===== src/rtl/pipeline_stall_ctrl.sv =====
// Pipeline stall/flush controller for the 5-stage LC-3b pipeline.
// Combinational outputs from state + inputs; state and counters update on clk.
// Optional counters: define STALL_PERF_CNT_EN to build the perf_* counters.
module pipeline_stall_ctrl #(
    parameter int BUBBLE_CYCLES = 1,   // load-use bubbles per hazard, legal 1..7
    parameter int CNT_WIDTH     = 16
) (
    input  logic                 clk,
    input  logic                 reset,
    input  logic                 bubble_enable,
    input  logic                 imem_read,
    input  logic                 imem_resp,
    input  logic                 dmem_read,
    input  logic                 dmem_write,
    input  logic                 dmem_resp,
    input  logic                 branch_taken,
    input  logic                 perf_clr,
    output logic                 load_pc,
    output logic                 load_if_id,
    output logic                 load_id_ex,
    output logic                 load_ex_mem,
    output logic                 load_mem_wb,
    output logic                 bubble_id_ex,
    output logic                 flush_if_id,
    output logic                 flush_id_ex,
    output logic                 flush_ex_mem,
    output logic                 stall_active,
    output logic [CNT_WIDTH-1:0] perf_dstall_cnt,
    output logic [CNT_WIDTH-1:0] perf_istall_cnt,
    output logic [CNT_WIDTH-1:0] perf_bubble_cnt,
    output logic [CNT_WIDTH-1:0] perf_flush_cnt
);

    typedef enum logic {S_RUN, S_BUBBLE} state_t;

    // Counter preload on entering S_BUBBLE: the first bubble is spent in S_RUN.
    localparam logic [2:0] BUBBLE_LAST = 3'(BUBBLE_CYCLES - 1);

    state_t     state_q, state_d;
    logic [2:0] cnt_q, cnt_d;

    logic dstall, istall, bubble_req;
    logic ld_front, ld_back, bub, flush;
    logic hit_dstall, hit_istall, hit_bubble, hit_flush;

    assign dstall     = (dmem_read | dmem_write) & ~dmem_resp;
    assign istall     = imem_read & ~imem_resp;
    assign bubble_req = ((state_q == S_RUN) & bubble_enable) | (state_q == S_BUBBLE);

    // Priority resolution: D-cache stall, branch held by I-stall, redirect, I-stall, bubble, run.
    always_comb begin
        ld_front   = 1'b0;
        ld_back    = 1'b0;
        bub        = 1'b0;
        flush      = 1'b0;
        hit_dstall = 1'b0;
        hit_istall = 1'b0;
        hit_bubble = 1'b0;
        hit_flush  = 1'b0;
        state_d    = state_q;
        cnt_d      = cnt_q;
        if (reset) begin
            state_d = S_RUN;
            cnt_d   = 3'd0;
        end else if (dstall) begin
            // Everything frozen; bubble sequence and any pending branch are held.
            hit_dstall = 1'b1;
        end else if (branch_taken && istall) begin
            // Keep the branch in MEM until fetch can accept the redirect.
            hit_istall = 1'b1;
        end else if (branch_taken) begin
            ld_front  = 1'b1;
            ld_back   = 1'b1;
            flush     = 1'b1;
            hit_flush = 1'b1;
            state_d   = S_RUN;
            cnt_d     = 3'd0;
        end else if (istall) begin
            hit_istall = 1'b1;
        end else if (bubble_req) begin
            ld_back    = 1'b1;
            bub        = 1'b1;
            hit_bubble = 1'b1;
            if (state_q == S_RUN) begin
                if (BUBBLE_CYCLES > 1) begin
                    state_d = S_BUBBLE;
                    cnt_d   = BUBBLE_LAST;
                end
            end else begin
                cnt_d = cnt_q - 3'd1;
                if (cnt_q == 3'd1) begin
                    state_d = S_RUN;
                end
            end
        end else begin
            ld_front = 1'b1;
            ld_back  = 1'b1;
        end
    end

    assign load_pc      = ld_front;
    assign load_if_id   = ld_front;
    assign load_id_ex   = ld_back;
    assign load_ex_mem  = ld_back;
    assign load_mem_wb  = ld_back;
    assign bubble_id_ex = bub;
    assign flush_if_id  = flush;
    assign flush_id_ex  = flush;
    assign flush_ex_mem = flush;
    assign stall_active = ~reset & ~(ld_front & ld_back);

    // Bubble FSM state and remaining-bubble counter.
    always_ff @(posedge clk) begin
        if (reset) begin
            state_q <= S_RUN;
            cnt_q   <= 3'd0;
        end else begin
            state_q <= state_d;
            cnt_q   <= cnt_d;
        end
    end

`ifdef STALL_PERF_CNT_EN
    localparam logic [CNT_WIDTH-1:0] CNT_ONE = CNT_WIDTH'(1);

    logic [CNT_WIDTH-1:0] dstall_cnt_q, istall_cnt_q, bubble_cnt_q, flush_cnt_q;

    // Saturating event counters; a clear request beats a same-cycle increment.
    always_ff @(posedge clk) begin
        if (reset || perf_clr) begin
            dstall_cnt_q <= '0;
            istall_cnt_q <= '0;
            bubble_cnt_q <= '0;
            flush_cnt_q  <= '0;
        end else begin
            if (hit_dstall && !(&dstall_cnt_q)) dstall_cnt_q <= dstall_cnt_q + CNT_ONE;
            if (hit_istall && !(&istall_cnt_q)) istall_cnt_q <= istall_cnt_q + CNT_ONE;
            if (hit_bubble && !(&bubble_cnt_q)) bubble_cnt_q <= bubble_cnt_q + CNT_ONE;
            if (hit_flush  && !(&flush_cnt_q))  flush_cnt_q  <= flush_cnt_q  + CNT_ONE;
        end
    end

    assign perf_dstall_cnt = dstall_cnt_q;
    assign perf_istall_cnt = istall_cnt_q;
    assign perf_bubble_cnt = bubble_cnt_q;
    assign perf_flush_cnt  = flush_cnt_q;
`else
    // Counters not built: event strobes and the clear input have no consumer.
    logic [4:0] unused_perf;
    assign unused_perf = {perf_clr, hit_dstall, hit_istall, hit_bubble, hit_flush};

    assign perf_dstall_cnt = '0;
    assign perf_istall_cnt = '0;
    assign perf_bubble_cnt = '0;
    assign perf_flush_cnt  = '0;
`endif

endmodule


===== config.mk =====
export PLATFORM = asap7
export DESIGN_NAME = pipeline_stall_ctrl
export DESIGN_NICKNAME = d
export VERILOG_FILES = /design/src/rtl/pipeline_stall_ctrl.sv
export SDC_FILE = /design/constraint.sdc
export NUM_CORES = 1
export LEC_CHECK = 0
export ABC_AREA = 1
export BUFFER_PORTS_ARGS = -buffer_cell BUFx2_ASAP7_75t_R
export CAP_MARGIN = 20
export CORE_MARGIN = 1.5
export CORE_UTILIZATION = 41
export CORNER = WC
export CTS_BUF_LIST = BUFx4_ASAP7_75t_R BUFx8_ASAP7_75t_R BUFx16f_ASAP7_75t_R
export CTS_CLUSTER_SIZE = 25
export DETAILED_ROUTE_END_ITERATION = 7
export GPL_ROUTABILITY_DRIVEN = 0
export HOLD_SLACK_MARGIN = 6.0
export PLACE_DENSITY_LB_ADDON = 0.08
export SETUP_SLACK_MARGIN = 50.0
export SLEW_MARGIN = 30
export SYNTH_ARGS = -nofsm -noshare
export SYNTH_HDL_FRONTEND = slang
export SYNTH_SLANG_ARGS = --single-unit

===== constraint.sdc =====
# times in ps, capacitances in fF
create_clock -name clk -period 600 [get_ports clk]
set_clock_uncertainty 20 [all_clocks]
set_input_delay 120 -clock clk [delete_from_list [all_inputs] [get_ports clk]]
set_output_delay 120 -clock clk [all_outputs]
set_load 2 [all_outputs]

==> metrics.txt <==
# TYPE chip_impl_metric gauge
chip_impl_metric{name="crit_required",unit="ps"} 460
chip_impl_metric{name="worst_path_largest_cell_delay",unit="ps"} 42
chip_impl_metric{name="synth.yosys.seq_area_share",unit="%"} 11.0
chip_impl_metric{name="chipWidth",unit="um"} 8.08
chip_impl_metric{name="grt_start_max_net_pins",unit=""} 7
chip_impl_metric{name="clk_transition_reported_paths",unit="ps"} 15
chip_impl_metric{name="first_global_vias",unit=""} 658
chip_impl_metric{name="worst-path-max-fanout",unit=""} 4
chip_impl_info{name="ys_top_cells_by_area",value="BUFx2_ASAP7_75t_R 48%, DFFHQNx1_ASAP7_75t_R 11%, AND2x4_ASAP7_75t_R 5.5%"} 1
chip_impl_metric{name="clock_power_share",unit="%"} 31.0
chip_impl_metric{name="cts.sink_count",unit=""} 4
chip_impl_info{name="setup_repair_after_global_routing_missed_its_margin",value="no"} 1
chip_impl_metric{name="synth-warning-count",unit=""} 1
chip_impl_metric{name="groute.layer.m3.usage",unit="%"} 5.58
chip_impl_metric{name="setup_slack",unit="ps"} 140
chip_impl_info{name="tritoncts_clock_tree",value="done"} 1
chip_impl_metric{name="share_comb_of_total_power",unit="%"} 44.1
chip_impl_metric{name="area_of_the_mapped_netlist",unit="um^2"} 10.6
chip_impl_info{name="yosys.area.top_type",value="BUFx2_ASAP7_75t_R"} 1
chip_impl_metric{name="insertion_delay",unit="ps"} 63
chip_impl_info{name="cpMostUsedCell",value="BUFx2_ASAP7_75t_R"} 1
chip_impl_metric{name="power.share.switching",unit="%"} 40.5
chip_impl_metric{name="hpwlAfterDp",unit="um"} 213
chip_impl_metric{name="final_nets",unit=""} 142
chip_impl_metric{name="chipHeight",unit="um"} 8.08
chip_impl_metric{name="grt_util_all_layers",unit="%"} 3.99
chip_impl_info{name="grt_busiest_layer",value="M2"} 1
chip_impl_metric{name="sum_of_negative_setup_slack",unit="ps"} 0
chip_impl_metric{name="via_density_per_instance",unit=""} 3.76
chip_impl_metric{name="remaining_drc_errors",unit=""} 0
chip_impl_info{name="clock-root-buffer",value="BUFx4_ASAP7_75t_R"} 1
chip_impl_metric{name="core.rowCount",unit=""} 18
chip_impl_metric{name="vias",unit=""} 624
chip_impl_metric{name="synthToLayoutAreaGrowth",unit="%"} 3.72
chip_impl_metric{name="setup-violations-final",unit=""} 0
chip_impl_info{name="worstSetupStartpointType",value="primary input"} 1
chip_impl_metric{name="postRouteWirelength",unit="um"} 214
chip_impl_metric{name="floorplan.die_area",unit="um^2"} 65.3
chip_impl_metric{name="place.port_buffers",unit=""} 18
chip_impl_metric{name="post_cts_resize_count",unit=""} 0
chip_impl_metric{name="cts_buffers",unit=""} 3
chip_impl_metric{name="syn_avg_cell_area",unit="um^2"} 0.0920
chip_impl_metric{name="net-switching-power",unit="W"} 0.0000121
chip_impl_info{name="min-delay-path-class",value="primary input to flip-flop"} 1
chip_impl_metric{name="max_clock_freq",unit="MHz"} 2170
chip_impl_metric{name="min_period",unit="ps"} 460
chip_impl_info{name="timing_worst_setup_path_type",value="primary input to output port"} 1
chip_impl_metric{name="finalHoldViolations",unit=""} 0
chip_impl_metric{name="globalRoutem2Util",unit="%"} 7.05
chip_impl_metric{name="clock_tree.buffer_depth",unit=""} 2
chip_impl_metric{name="drt_first_iter_violations",unit=""} 10
chip_impl_metric{name="initial_utilization",unit="%"} 43.4
chip_impl_info{name="result_of_the_run",value="finished, final reports clean"} 1
chip_impl_metric{name="core",unit="um^2"} 24.4
chip_impl_metric{name="clock_tree.htree_level_count",unit=""} 1
chip_impl_metric{name="ant_nets",unit=""} 0
chip_impl_metric{name="netlist_instances",unit=""} 115
chip_impl_metric{name="groute.layer.m4.usage",unit="%"} 4.03
chip_impl_metric{name="firstDrtPassIters",unit=""} 2
chip_impl_metric{name="avgRoutedWirePerCell",unit="um"} 1.29
chip_impl_metric{name="antenna_cells",unit=""} 0
chip_impl_metric{name="vdd_drop_max",unit="V"} 0.000727
chip_impl_info{name="cp_cell_sequence",value="BUFx2 -> INVx1 -> OAI21x1 -> AND2x4 -> NAND2x2 -> NOR2x1 -> BUFx2"} 1
chip_impl_metric{name="ys_ff_latch",unit=""} 4
chip_impl_metric{name="final-max-slew-violation-count",unit=""} 0
chip_impl_metric{name="globalRouteOverflowTotal",unit=""} 0
chip_impl_metric{name="drive_above_1_share",unit="%"} 26.9
chip_impl_metric{name="internal_power",unit="W"} 0.0000177
chip_impl_metric{name="tcrit_tclk_final",unit="%"} 76.7
chip_impl_metric{name="post-layout-total-power",unit="W"} 0.0000299
chip_impl_metric{name="cellLeakagePower",unit="nW"} 88.2
chip_impl_metric{name="cts_hold_buffers",unit=""} 0
chip_impl_metric{name="number_of_setup_buffers_added_after_cts",unit=""} 0
chip_impl_metric{name="post_synth_num_cell_types",unit=""} 18
chip_impl_metric{name="boundaryPins",unit=""} 84
chip_impl_metric{name="numPlacedInstances",unit=""} 163
chip_impl_metric{name="fin_cells",unit=""} 166
chip_impl_metric{name="yosysTopAreaCellShare",unit="%"} 47.5
chip_impl_metric{name="power_per_cell_area",unit="nW/um^2"} 2720
chip_impl_metric{name="slew_headroom",unit="%"} 71.5
chip_impl_metric{name="max_slew.worst_pin.slew",unit="ps"} 91.2
chip_impl_metric{name="seq_power_share",unit="%"} 24.9
chip_impl_metric{name="global_route_wire_length_before_repair",unit="um"} 325
chip_impl_metric{name="dpl_worst_slack",unit="ps"} 137
chip_impl_info{name="critPathSlowestCell",value="AND2x4_ASAP7_75t_R"} 1
chip_impl_info{name="worstSetupEndpointType",value="output port"} 1
chip_impl_metric{name="drv_cap",unit=""} 0
chip_impl_metric{name="cp.arrival",unit="ps"} 320
## power groups by stage
stage	Combinational [W]	Clock [W]	Sequential (W)
global route	0.0000141	0.0000100	0.00000750
CTS	0.0000129	0.00000943	0.00000746
finish	0.0000132	0.00000928	0.00000744
detailed placement	0.0000129	0	0.00000762
global placement	0.0000129	0	0.00000761
floorplan	0.0000166	0	0.00000754
## registers in the layout (all words and copies together) (netlist names)
register  flops
cnt_q         3
state_q       1
## cell usage in the layout, fill, tap and decap left out
cell / count
TIELOx1_ASAP7_75t_R: 64
BUFx2_ASAP7_75t_R: 18
INVx1_ASAP7_75t_R: 8
NOR2x1_ASAP7_75t_R: 6
OAI21x1_ASAP7_75t_R: 4
AND2x4_ASAP7_75t_R: 4
AOI21x1_ASAP7_75t_R: 4
DFFHQNx1_ASAP7_75t_R: 4
NOR2x2_ASAP7_75t_R: 3
BUFx4_ASAP7_75t_R: 3
OA21x2_ASAP7_75t_R: 2
NAND2x1_ASAP7_75t_R: 2
NAND2x2_ASAP7_75t_R: 2
INVx4_ASAP7_75t_R: 1
INVx2_ASAP7_75t_R: 1
NAND3x2_ASAP7_75t_R: 1
AO21x1_ASAP7_75t_R: 1
NAND3x1_ASAP7_75t_R: 1
NOR3x1_ASAP7_75t_R: 1
## worst paths after layout
path / start / to / slack, ps / cells past startpoint
setup / recovery: dmem_resp / flush_if_id / 140 / 7
hold / removal: reset / cnt_q[2] / 90 / 4
setup reg to reg: cnt_q[0] / cnt_q[1] / 317 / 5
hold reg to reg: cnt_q[2] / cnt_q[2] / 104 / 2
## through the flow
| stage | instance area [um^2] | utilization [%] | hold WS (ps) |
|---|---|---|---|
| finish | 11.0 | 45.0 | 89.9 |
| global route | 11.0 | 45.0 | 91.2 |
| CTS | 11.0 | 45.0 | 90.8 |
| detailed placement | 10.7 | 43.7 | 104 |
| global placement | 10.7 | 43.7 | 105 |
| floorplan | 13.3 | - | 98.9 |
## Yosys cell counts (all sizes together)
library cell and instances:
AOI21 4, AO21 1, TIELO 1, NAND2 4, INV 10, NOR3 1
OAI21 4, AND2 4, NAND3 2, NOR2 9, BUF 69, DFFHQN 4
OA21 2
## kinds of logic (layout without fill, tap and decap cells)
logic type      Yosys count  in the layout  share of synthesized area, %
buf+inv                  79             31                          52.2
simple gates             20             20                          24.8
compound gates           11             11                          11.6
flops                     4              4                          11.0
other cells               1             64                         0.413
## worst max-delay path: cells and delay by family
family,cells,cell delay [ps]
simple gates,3,93
buf+inv,3,77
compound gates,1,29
## area by class of cell
cell class	instances	area, um^2
inverter	10	0.496
tie	64	2.80
timing repair buffer	18	1.31
multi-input combinational	31	3.85
clock buffer	3	0.306
fill	153	13.4
sequential	4	1.17
tap	36	1.05
## routing by layer
metal  wire (um)  vias up  share of wire (%)
M7             0        -                  0
M6             0        0                  0
M5            30        0                 14
M4            40       44                 19
M3            75       87                 35
M2            67      249                 31
M1             -      244                  -
Power figures use the tool's default switching activity.
